==> src/rtl/legv8_pkg.sv <==
// Shared LEGv8 core types: register index, XZR index and writeback request.
package legv8_pkg;
    localparam int REG_ADDR_W = 5;
    localparam int ZERO_REG   = 31;
    localparam int XLEN       = 64;

    typedef logic [REG_ADDR_W-1:0] reg_addr_t;

    typedef struct packed {
        reg_addr_t         rd;
        logic [XLEN-1:0]   data;
    } wb_req_t;
endpackage

==> src/rtl/wb_fifo.sv <==
// Small synchronous writeback FIFO; exposes every slot's destination and valid bit
// so the arbiter can build the in-flight register bitmap.
module wb_fifo
    import legv8_pkg::*;
#(
    parameter int  DEPTH   = 4,
    parameter int  ADDR_W  = REG_ADDR_W,
    parameter type entry_t = wb_req_t
) (
    input  logic                         CLK,
    input  logic                         RST,
    input  logic                         flush,
    input  logic                         push,
    input  entry_t                       push_entry,
    input  logic                         pop,
    output logic                         full,
    output logic                         empty,
    output entry_t                       head,
    output logic [DEPTH-1:0]             ent_vld,
    output logic [DEPTH-1:0][ADDR_W-1:0] ent_rd
);
    localparam int PTR_W = $clog2(DEPTH);

    logic [PTR_W:0] wr_ptr, rd_ptr, count;
    logic           do_push, do_pop;
    entry_t         mem [DEPTH];

    // Extra MSB on each pointer is the wrap bit: equal addresses with differing wrap means full.
    assign full    = (wr_ptr[PTR_W] != rd_ptr[PTR_W]) &&
                     (wr_ptr[PTR_W-1:0] == rd_ptr[PTR_W-1:0]);
    assign empty   = (wr_ptr == rd_ptr);
    assign count   = wr_ptr - rd_ptr;
    assign do_push = push && !full && !flush;
    assign do_pop  = pop && !empty && !flush;
    assign head    = mem[rd_ptr[PTR_W-1:0]];

    always_ff @(posedge CLK or posedge RST) begin
        if (RST) begin
            wr_ptr <= '0;
            rd_ptr <= '0;
        end else if (flush) begin
            wr_ptr <= '0;
            rd_ptr <= '0;
        end else begin
            if (do_push) wr_ptr <= wr_ptr + 1'b1;
            if (do_pop)  rd_ptr <= rd_ptr + 1'b1;
        end
    end

    always_ff @(posedge CLK) begin
        if (do_push) mem[wr_ptr[PTR_W-1:0]] <= push_entry;
    end

    always_comb begin
        logic [PTR_W-1:0] offs;
        offs = '0;
        for (int i = 0; i < DEPTH; i++) begin
            offs       = PTR_W'(i) - rd_ptr[PTR_W-1:0];
            ent_vld[i] = ({1'b0, offs} < count);
            ent_rd[i]  = mem[i].rd;
        end
    end
endmodule

==> src/rtl/wb_arbiter.sv <==
// Round-robin merge of the execute and memory writeback streams onto the single
// register file write port, with an in-flight destination bitmap for interlocks.
module wb_arbiter #(
    parameter int DEPTH    = 4,
    parameter int DATA_W   = legv8_pkg::XLEN,
    parameter int ADDR_W   = legv8_pkg::REG_ADDR_W,
    parameter int ZERO_REG = legv8_pkg::ZERO_REG
) (
    input  logic                  CLK,
    input  logic                  RST,
    input  logic                  FLUSH,
    input  logic                  REQ0_VALID,
    output logic                  REQ0_READY,
    input  logic [ADDR_W-1:0]     REQ0_REG,
    input  logic [DATA_W-1:0]     REQ0_DATA,
    input  logic                  REQ1_VALID,
    output logic                  REQ1_READY,
    input  logic [ADDR_W-1:0]     REQ1_REG,
    input  logic [DATA_W-1:0]     REQ1_DATA,
    output logic                  WR_EN,
    output logic [ADDR_W-1:0]     WR_REG,
    output logic [DATA_W-1:0]     WR_DATA,
    output logic [2**ADDR_W-1:0]  BUSY
);
    localparam logic [ADDR_W-1:0] ZERO_IDX = ADDR_W'(ZERO_REG);

    typedef struct packed {
        logic [ADDR_W-1:0] rd;
        logic [DATA_W-1:0] data;
    } entry_t;

    logic                         full0, full1, empty0, empty1;
    entry_t                       head0_p0, head1_p0, sel_p0;
    logic [DEPTH-1:0]             vld0, vld1;
    logic [DEPTH-1:0][ADDR_W-1:0] rd0, rd1;
    logic                         gnt0_p0, gnt1_p0, gnt_p0;
    logic                         last;
    logic                         vld_p1;
    logic [ADDR_W-1:0]            reg_p1;
    logic [DATA_W-1:0]            data_p1;

    assign REQ0_READY = !full0 && !RST;
    assign REQ1_READY = !full1 && !RST;

    wb_fifo #(.DEPTH(DEPTH), .ADDR_W(ADDR_W), .entry_t(entry_t)) u_fifo0 (
        .CLK        (CLK),
        .RST        (RST),
        .flush      (FLUSH),
        .push       (REQ0_VALID && REQ0_READY),
        .push_entry ('{rd: REQ0_REG, data: REQ0_DATA}),
        .pop        (gnt0_p0),
        .full       (full0),
        .empty      (empty0),
        .head       (head0_p0),
        .ent_vld    (vld0),
        .ent_rd     (rd0)
    );

    wb_fifo #(.DEPTH(DEPTH), .ADDR_W(ADDR_W), .entry_t(entry_t)) u_fifo1 (
        .CLK        (CLK),
        .RST        (RST),
        .flush      (FLUSH),
        .push       (REQ1_VALID && REQ1_READY),
        .push_entry ('{rd: REQ1_REG, data: REQ1_DATA}),
        .pop        (gnt1_p0),
        .full       (full1),
        .empty      (empty1),
        .head       (head1_p0),
        .ent_vld    (vld1),
        .ent_rd     (rd1)
    );

    // Stage p0: arbitrate FIFO heads; LAST names the requester granted most recently.
    assign gnt0_p0 = !FLUSH && !empty0 && (empty1 || last);
    assign gnt1_p0 = !FLUSH && !empty1 && (empty0 || !last);
    assign gnt_p0  = gnt0_p0 || gnt1_p0;
    assign sel_p0  = gnt1_p0 ? head1_p0 : head0_p0;

    // Stage p1: registered register-file write port.
    always_ff @(posedge CLK or posedge RST) begin
        if (RST) begin
            last    <= 1'b1;
            vld_p1  <= 1'b0;
            reg_p1  <= '0;
            data_p1 <= '0;
        end else if (FLUSH) begin
            vld_p1  <= 1'b0;
        end else begin
            vld_p1 <= gnt_p0 && (sel_p0.rd != ZERO_IDX);
            if (gnt_p0) begin
                last    <= gnt1_p0;
                reg_p1  <= sel_p0.rd;
                data_p1 <= sel_p0.data;
            end
        end
    end

    assign WR_EN   = vld_p1;
    assign WR_REG  = reg_p1;
    assign WR_DATA = data_p1;

    always_comb begin
        BUSY = '0;
        for (int i = 0; i < DEPTH; i++) begin
            if (vld0[i]) BUSY[rd0[i]] = 1'b1;
            if (vld1[i]) BUSY[rd1[i]] = 1'b1;
        end
        if (vld_p1) BUSY[reg_p1] = 1'b1;
        BUSY[ZERO_IDX] = 1'b0;
    end
endmodule

==> config.mk <==
export PLATFORM = asap7
export DESIGN_NAME = wb_arbiter
export DESIGN_NICKNAME = d
export VERILOG_FILES = /design/src/rtl/legv8_pkg.sv /design/src/rtl/wb_fifo.sv /design/src/rtl/wb_arbiter.sv
export SDC_FILE = /design/constraint.sdc
export NUM_CORES = 1
export LEC_CHECK = 0
export BUFFER_PORTS_ARGS = -buffer_cell BUFx3_ASAP7_75t_R
export CAP_MARGIN = 20
export CORE_UTILIZATION = 61
export CORNER = TC
export CTS_CLUSTER_DIAMETER = 15
export DETAILED_ROUTE_END_ITERATION = 6
export GPL_TIMING_DRIVEN = 0
export PLACE_DENSITY = 0.82
export SETUP_SLACK_MARGIN = 15.0
export SYNTH_ARGS = -nofsm -noshare
export SYNTH_HDL_FRONTEND = slang
export SYNTH_SLANG_ARGS = --single-unit
export TNS_END_PERCENT = 1
==> constraint.sdc <==
# times in ps, capacitances in fF
create_clock -name CLK -period 740 [get_ports CLK]
set_input_delay 148 -clock CLK [delete_from_list [all_inputs] [get_ports CLK]]
set_output_delay 148 -clock CLK [all_outputs]
set_load 1 [all_outputs]
==> results of run 1 <==
[routing by layer]
layer | global-route usage (%) | vias up
M3 | 32.6 | 2998
M1 | - | 13100
M6 | 0.166 | 0
M5 | 4.18 | 16
M2 | 37.3 | 19300
M4 | 4.16 | 373
M7 | 0 | -
[worst register-to-register path, stage delays in order, from the launching register on]
cell and delay (ps):
DFFASRHQNx1 72, BUFx3 35, BUFx2 45, BUFx2 54
NAND2x1 15, OA211x2 37, OR3x1 37, OA211x2 41
AO21x1 22
[worst paths after layout]
check | to | cells past startpoint
max | BUSY[8] | 8
min | WR_DATA[35] | 2
max reg2reg | WR_DATA[48] | 8
min reg2reg | WR_DATA[34] | 1
max in group asynchronous | last | 4
min in group CLK | WR_DATA[34] | 1
[cells in the final DEF, fill, tap and decap left out, drive strengths merged, types with 6 or more instances in the layout]
master       n
AND4        45
OAI21       62
OR2         62
AO22        61
NOR2       561
DFFHQN     552
XNOR2       11
OR4         24
BUF        585
AOI21       11
AND2        49
NAND2      217
AND3       136
AO21       691
AO221        6
INV        335
DFFASRHQN   83
OA21        14
TIEHI       83
OR3        124
XOR2         7
OA211      274
AO32        34
[kinds of logic (layout without fill, tap and decap cells)]
| kind of cell | after synthesis | after routing | share of synthesized area, % |
|---|---|---|---|
| simple gates | 1223 | 1223 | 23.1 |
| flops | 635 | 635 | 40.7 |
| buf+inv | 614 | 921 | 9.78 |
| other cells | 2 | 84 | 0.0185 |
| xor+xnor | 18 | 18 | 0.623 |
| compound gates | 1178 | 1178 | 25.7 |
| fa+ha+maj | 2 | 2 | 0.0555 |
[registers in the layout, indices dropped and copies added (netlist names)]
signal and count:
u_fifo0.mem 276, u_fifo1.mem 276, WR_DATA 64, WR_REG 5, u_fifo0.rd_ptr 3, u_fifo0.wr_ptr 3, u_fifo1.rd_ptr 3, u_fifo1.wr_ptr 3
WR_EN 1, last 1
[final cells by class]
class / count / area share [%]
clock buffers: 52 / 2.60
tie cells: 84 / 0.706
plain buffers: 287 / 6.12
multi-input cells: 2421 / 45.0
flip-flops and latches: 635 / 37.0
well taps: 256 / 1.43
repair buffers: 246 / 4.27
clock inverters: 9 / 0.177
inverters: 327 / 2.76
[power by group]
| group | internal, W | total [W] | switching (W) |
|---|---|---|---|
| clock | 0.000387 | 0.000742 | 0.000355 |
| sequential | 0.00146 | 0.00166 | 0.000198 |
| combinational | 0.000938 | 0.00182 | 0.000885 |
| total | 0.00279 | 0.00423 | 0.00144 |
[stage by stage]
stage	utilization, %	instance area [um^2]	TNS (ps)	instances
after floorplan	-	476	0	3754
after global placement	65.9	505	-28548	4254
after detailed placement	66.1	506	0	4256
after CTS	67.9	520	0	4317
after global routing	67.9	520	0	4317
final	67.9	520	0	4317
==> results_dict.tcl, run 1 <==
set metrics [dict create \
    yosys_warnings 1 \
    r2r_start "u_fifo0.rd_ptr[1]" \
    clock_latency_ps 95 \
    hp-class "input pin to async pin" \
    grt_usage_pct 16.0 \
    start_kind "flop" \
    synth_common_cells "561 x NOR2x1, 560 x AO21x1, 552 x DFFHQNx1" \
    cts_tree "built" \
    ios 247 \
    postCtsSetupRepairBufs 0 \
    crit_chain "INVx1 > BUFx2 > AO211x2 > AND4x1 > AO222x2 > OR3x1 > OR4x1 > BUFx3" \
    r2r_slack_ps 371 \
    drive_above_1_share_pct 28.8 \
    ys_types 46 \
    maxSlewViolCount 0 \
    drv_cap 0 \
    ant_nets 0 \
    pre_cts_slack_ps 226 \
    cts_max_level 2 \
    cts_root_buffer "BUFx8" \
    grt_pass1_wl_um 17800 \
    synth_seq_cells 635 \
    slew_headroom_pct 72.0 \
    status "finished, final reports clean" \
    setup_ws_ps 115 \
    cts_buffers 35 \
    startpoint "u_fifo0.rd_ptr[0]" \
    synthFlopType "DFFHQNx1" \
    crit_path_top_delay_cell "DFFASRHQNx1" \
    grt_overflow 0 \
    insertedDiodeCount 0 \
    ctsResizeCount 0 \
    synthToLayoutAreaGrowth_pct 10.1 \
    hold_slack_ps 50.8 \
    multi_input_area_um2 234 \
    rows 102 \
    register_area_um2 192 \
    arrival_ps 477 \
    fill_cells 4225 \
    synthArstFlopShare_pct 13.1 \
    routedWlPerCell_um 2.83 \
    worstPathMaxFanout 10 \
    grt_max_degree 41 \
    max_clock_freq_ghz 1.60 \
    clkSinkCount 635 \
    period_needed_ps 625 \
    syn_area_per_cell_um2 0.129 \
    setup_viol 0 \
    critPathMaxStageDelay_ps 82 \
    io_buffers 244 \
    grt_pass1_vias 30800 \
    finClkSkew_ps 10.5 \
    criticalPathCategory "flop to output pin" \
    hold_violations 0 \
    wl_m3_um 5860 \
    wl_m2_um 4100 \
    tightest_slew_ps 89.5 \
    die_area_um2 890 \
    power.total_w 0.00423 \
    synth.area.top_cells "DFFHQNx1 34%, NOR2x1 10%, AO21x1 10%" \
    path_buf_inv 3 \
    critPathCaptureType "output pin" \
    ir_drop_mv 3.76 \
    die_h_um 29.8 \
    p_per_area_nw_per_um2 8120 \
    synth_top_area_share_pct 34.1 \
    clk_pin_slew_worst_paths_ps 18 \
    drt-pass1-iter-count 4 \
    die_width_um 29.8 \
    first_iter_violations 1016 \
    route.vias.total 35800 \
    core_area_um2 766 \
    wl_m4_um 1750 \
    yosysSeqAreaShare_pct 40.7 \
    top_layer "M6" \
    power.leakage_nw 475 \
    cts_hold_buf 0 \
    fin_crit_sh_pct 84.4 \
    start_util_pct 61.7 \
    vias_per_cell 8.30 \
    synth_top_area_cell "DFFHQNx1" \
    clockBufferDepth 3 \
    drc_errors 0 \
    rsz0062_at_grt "false" \
    crit_family "simple AND/OR/NAND/NOR gates" \
    dpl.hpwl_um 9160 \
    crit_required_ps 592 \
    netlist_area_um2 473 \
    yosys.cell_count.top_type "NOR2x1" \
    fin_nets 4180 \
    wl_um 12200 \
    place_congestion 0.695 \
    syn_inst 3672 \
]
(Power assumes the default switching activity.)
==> run 2, diff against run 1 <==
--- a/config.mk
+++ b/config.mk
@@ -5,14 +5,15 @@
 export SDC_FILE = /design/constraint.sdc
 export NUM_CORES = 1
 export LEC_CHECK = 0
+export ABC_AREA = 1
 export BUFFER_PORTS_ARGS = -buffer_cell BUFx3_ASAP7_75t_R
 export CAP_MARGIN = 20
-export CORE_UTILIZATION = 61
+export CORE_UTILIZATION = 56
 export CORNER = TC
 export CTS_CLUSTER_DIAMETER = 15
 export DETAILED_ROUTE_END_ITERATION = 6
 export GPL_TIMING_DRIVEN = 0
-export PLACE_DENSITY = 0.82
+export PLACE_DENSITY = 0.79
 export SETUP_SLACK_MARGIN = 15.0
 export SYNTH_ARGS = -nofsm -noshare
 export SYNTH_HDL_FRONTEND = slang
==> constraint.sdc (replaced) <==
# times in ps, capacitances in fF
create_clock -name CLK -period 520 [get_ports CLK]
set_input_delay 104 -clock CLK [delete_from_list [all_inputs] [get_ports CLK]]
set_output_delay 104 -clock CLK [all_outputs]
set_load 1 [all_outputs]
==> run 2 against run 1 <==
- critical path depth grew 4
- via count grew 18%
- global-route usage shrank 0.55 points
- flip-flop and latch count is the same
- clock power grew 48%
- synthesized cell count grew 21%
- area after synthesis grew 16%
- the run now ends with negative setup slack unresolved
- final area grew 16%
- die area grew 25%
- register-to-register slack lost 260 ps
- utilization shrank 5.6 points
==> results_dict.tcl, run 2 <==
set metrics [dict create \
    status "finished with violations" \
    violations "negative setup slack" \
    cts_buffers 36 \
    ys_types 41 \
    setup_viol 13 \
    die_h_um 33.3 \
    drt-pass1-iter-count 4 \
    hp-class "input pin to async pin" \
    finClkSkew_ps 10.5 \
    synthFlopType "DFFHQNx1" \
    place_congestion 0.656 \
    rsz0062_at_grt "true" \
    worstPathMaxFanout 8 \
    pre_cts_slack_ps 20.4 \
    synthToLayoutAreaGrowth_pct 10.1 \
    fin_crit_sh_pct 102 \
    yosys.cell_count.top_type "AND3x1" \
    ios 247 \
    crit_required_ps 416 \
    clkSinkCount 635 \
    ant_nets 0 \
    dpl.hpwl_um 11300 \
    wl_um 14800 \
    critPathCaptureType "output pin" \
    grt_pass1_vias 36500 \
    max_clock_freq_ghz 1.89 \
    maxSlewViolCount 0 \
    ir_drop_mv 3.76 \
    final_common_cell "AND3x1" \
    period_needed_ps 529 \
    core_area_um2 971 \
    first_iter_violations 838 \
    hold_violations 0 \
    cts_max_level 2 \
    clock_latency_ps 96 \
    yosys_warnings 1 \
    criticalPathCategory "flop to output pin" \
    clockBufferDepth 3 \
    cts_hold_buf 0 \
    synth_top_area_cell "DFFHQNx1" \
    cts_tree "built" \
    routedWlPerCell_um 2.88 \
    route.vias.total 42100 \
    syn_inst 4428 \
    die_width_um 33.3 \
    vias_per_cell 8.19 \
    fin_nets 4972 \
    yosysSeqAreaShare_pct 35.0 \
    synth_seq_cells 635 \
    die_area_um2 1110 \
    synthArstFlopShare_pct 13.1 \
    drc_errors 0 \
    syn_area_per_cell_um2 0.124 \
    arrival_ps 425 \
    netlist_area_um2 549 \
    grt_pass1_wl_um 21400 \
    layout_common_cells "635 x AND3x1, 573 x OA21x2, 552 x DFFHQNx1" \
    cts_root_buffer "BUFx8" \
    tightest_slew_ps 117 \
    start_kind "flop" \
    grt_max_degree 41 \
    io_buffers 245 \
    synth_common_cells "636 x AND3x1, 573 x OA21x2, 552 x DFFHQNx1" \
    slew_headroom_pct 63.4 \
    rows 115 \
    power.leakage_nw 551 \
    p_per_area_nw_per_um2 11000 \
    drive_above_1_share_pct 35.0 \
    synth_top_area_share_pct 29.3 \
    drv_cap 0 \
    fill_cells 5215 \
    synth.area.top_cells "DFFHQNx1 29%, OA21x2 11%, AND3x1 10%" \
    start_util_pct 56.6 \
    setup_ws_ps -8.80 \
    clk_pin_slew_worst_paths_ps 19 \
    grt_overflow 0 \
    insertedDiodeCount 0 \
    grt_usage_pct 15.5 \
    final.setup.tns_ps -38.8 \
]
## run 2: layout make-up
cell class / count / area, um^2 / share of cell area (%)
well taps: 288 / 8.40 / 1.39
repair buffers: 281 / 25.5 / 4.22
multi-input cells: 2992 / 308 / 50.9
inverters: 444 / 19.8 / 3.28
plain buffers: 355 / 31.7 / 5.24
tie cells: 84 / 3.67 / 0.608
clock inverters: 12 / 1.56 / 0.258
flip-flops and latches: 635 / 192 / 31.8
clock buffers: 51 / 13.7 / 2.26
## run 2: path summary, 6_finish.rpt
kind                                          from            endpoint  slack (ps)  depth (start not counted)
worst max-delay path             u_fifo1.rd_ptr[1]            BUSY[13]          -9                         12
worst max register to register   u_fifo1.rd_ptr[1]  u_fifo1.mem[0][31]         106                         12
worst min-delay path                           RST         WR_DATA[28]          13                          2
worst min register to register  u_fifo1.mem[0][25]  u_fifo1.mem[0][25]          65                          2
max in group asynchronous                      RST          WR_DATA[1]         370                          4
min in group CLK                             FLUSH   u_fifo0.rd_ptr[1]          34                          2
## run 2: kinds of logic after synthesis
logic type	after synthesis	share of synthesized area, %
xor gates and xnor gates	3	0.0876
buffers and inverters	799	9.28
AOI/OAI and AO/OA	1299	25.5
DFF	635	35.0
other	2	0.0159
and+or+nand+nor	1688	30.0
adders and majority gates	2	0.0478
## run 2: critical path, stage by stage, from the launching register on
cell         delay (ps)
DFFASRHQNx1          76
INVx3                18
NAND2x2              17
NAND2x2              12
AOI21x1              35
INVx2                31
NAND2x2              38
NOR2x1               20
NOR2x1               17
NAND2x1              12
NOR2x1               19
NAND2x1              12
BUFx3                18
## run 2: through the flow
step	hold slack, ps	cell area [um^2]	util (%)	total power, W	cells
2_1_floorplan	63.7	553	-	0.00484	4510
3_3_place_gp	64.6	583	60.0	0.00544	5043
3_5_place_dp	65.1	583	60.1	0.00547	5045
4_1_cts	11.5	604	62.2	0.00661	5141
5_1_grt	9.88	605	62.3	0.00681	5142
6_report	13.2	605	62.3	0.00665	5142
## run 2: routing by layer
metal	vias to the layer above	wire, um	track usage [%]
M7	-	0	0
M6	0	9	0
M5	6	470	3.32
M4	315	2020	3.77
M3	3276	7270	31.7
M2	23000	5020	36.5
M1	15500	-	-
## run 2: repair_timing
item,4_1_cts,5_1_grt
setup buffers,33,1
resized for setup,54,7
pin swaps,40,19
endpoints found under the setup margin,31,31
## run 2: where the power goes
group | internal [W] | switching, W | total (W)
Clock | 0.000566 | 0.000533 | 0.00110
Combinational | 0.00140 | 0.00173 | 0.00312
Sequential | 0.00216 | 0.000269 | 0.00243
==> run 3, diff against run 2 <==
--- a/config.mk
+++ b/config.mk
@@ -14,7 +14,6 @@
 export DETAILED_ROUTE_END_ITERATION = 6
 export GPL_TIMING_DRIVEN = 0
 export PLACE_DENSITY = 0.79
-export SETUP_SLACK_MARGIN = 15.0
 export SYNTH_ARGS = -nofsm -noshare
 export SYNTH_HDL_FRONTEND = slang
 export SYNTH_SLANG_ARGS = --single-unit
==> run 3 against run 2 <==
- the run still ends with negative setup slack unresolved
- via count shrank 0.62%
- worst setup slack got worse by 0.083 ps
- highest routed layer unchanged
- register-to-register slack about the same
- combinational power hardly changed
- critical path type unchanged
- final area barely moved
==> results_dict.tcl, run 3 (synthesized netlist as in run 2, its figures left out) <==
set metrics [dict create \
    status "finished with violations" \
    violations "negative setup slack" \
    max_clock_freq_ghz 1.89 \
    ant_nets 0 \
    wl_m3_um 7270 \
    grt_overflow 0 \
    dpl.hpwl_um 11300 \
    hold_violations 0 \
    critPathCaptureType "output pin" \
    arrival_ps 425 \
    placed_area_um2 583 \
    drive_above_1_share_pct 35.0 \
    core_area_um2 971 \
    grt_usage_pct 15.5 \
    die_width_um 33.3 \
    die_area_um2 1110 \
    first_iter_violations 892 \
    die_h_um 33.3 \
    vias_per_cell 8.14 \
    worstPathMaxFanout 8 \
    fin_crit_sh_pct 102 \
    register_area_um2 192 \
    cts_max_level 2 \
    io_buffers 245 \
    maxSlewViolCount 0 \
    r2r_slack_ps 105 \
    power.leakage_nw 551 \
    fin_nets 4972 \
    grt_max_degree 41 \
    wl_m4_um 1940 \
    grt_pass1_vias 36500 \
    place_congestion 0.656 \
    clockBufferDepth 3 \
    clk_pin_slew_worst_paths_ps 18 \
    finClkSkew_ps 12.4 \
    grt_pass1_wl_um 21400 \
    setup_ws_ps -8.89 \
    drc_errors 0 \
    criticalPathCategory "flop to output pin" \
    rr_worst_depth 12 \
    rows 115 \
    rr_endpoint "u_fifo1.mem[0][31]" \
    ir_drop_mv 3.75 \
    clock_latency_ps 99 \
    cts_tree "built" \
    cts_root_buffer "BUFx8" \
    start_util_pct 56.6 \
    crit_required_ps 416 \
    routedWlPerCell_um 2.88 \
    slew_headroom_pct 63.6 \
    dp_cells 5045 \
    tightest_slew_ps 116 \
    final_cells 5142 \
    fin_area_um2 605 \
    p_per_area_nw_per_um2 11000 \
    layout_common_cells "635 x AND3x1, 573 x OA21x2, 552 x DFFHQNx1" \
    fill_cells 5220 \
    drt-pass1-iter-count 4 \
    hp-class "input pin to async pin" \
    r2r_start "u_fifo1.rd_ptr[1]" \
    wl_m2_um 5090 \
    setup_viol 20 \
    synthToLayoutAreaGrowth_pct 10.1 \
    final_common_cell "AND3x1" \
    period_needed_ps 529 \
    cts_buffers 36 \
    insertedDiodeCount 0 \
    route.vias.total 41900 \
    ios 247 \
    multi_input_area_um2 308 \
    drv_cap 0 \
    wl_um 14800 \
    rsz0062_at_grt "true" \
    clkSinkCount 635 \
    start_kind "flop" \
]
-- run 3: through the flow --
stage | hold slack [ps] | worst slack (ps) | utilization, % | total power (W) | TNS [ps]
finish | 15.8 | -8.89 | 62.3 | 0.00665 | -65.0
global route | 9.88 | -21.2 | 62.3 | 0.00681 | -450
CTS | 11.5 | -6.37 | 62.2 | 0.00661 | -15.0
detailed placement | 65.1 | 20.4 | 60.1 | 0.00547 | 0
global placement | 64.6 | -62.7 | 60.0 | 0.00544 | -26651
floorplan | 63.7 | 67.8 | - | 0.00484 | 0
-- run 3: what timing repair did --
action	in CTS	in global routing
setup endpoints to repair	31	31
setup buffers	33	1
pin swaps	22	21
endpoints found under the hold margin	0	0
hold buffers	0	0
gates resized for setup	51	5
-- run 3: how the worst max path moves through the flow --
stage | slack (ps) | to | cells past startpoint | from
2_1_floorplan | 68 | u_fifo0.mem[2][10] | 9 | RST
3_3_place_gp | -63 | u_fifo1.mem[0][28] | 10 | RST
3_5_place_dp | 20 | BUSY[30] | 10 | u_fifo1.rd_ptr[1]
4_1_cts | -6 | BUSY[13] | 12 | u_fifo1.rd_ptr[1]
5_1_grt | -21 | BUSY[15] | 12 | u_fifo1.rd_ptr[1]
6_report | -9 | BUSY[13] | 12 | u_fifo1.rd_ptr[1]
-- run 3: worst max-delay path: stages (launching register included) --
cell         delay [ps]
DFFASRHQNx1          76
INVx3                17
NAND2x2              17
NAND2x2              12
AOI21x1              36
INVx2                32
NAND2x2              38
NOR2x1               20
NOR2x1               17
NAND2x1              12
NOR2x1               18
NAND2x1              12
BUFx3                18
-- run 3: report_power, final --
part | leakage [nW] | internal [W] | switching, W
combinational | 390 | 0.00139 | 0.00173
clock | 22.6 | 0.000566 | 0.000532
sequential | 138 | 0.00216 | 0.000269
-- run 3: area by class of cell --
class,count,share of cell area (%)
inverter,444,3.27
timing repair buffer,281,4.22
sequential,635,31.8
multi-input combinational,2992,50.9
tie,84,0.608
clock buffer,51,2.26
buffer,355,5.24
clock inverter,12,0.258
tap,288,1.39
-- run 3: per-layer routing --
| layer | global-route usage [%] | vias up | share of wire, % |
|---|---|---|---|
| M1 | - | 15500 | - |
| M2 | 36.6 | 22900 | 34 |
| M3 | 31.7 | 3206 | 49 |
| M4 | 3.71 | 309 | 13 |
| M5 | 3.32 | 4 | 3.2 |
| M6 | 0 | 0 | 0.047 |
| M7 | 0 | - | 0 |
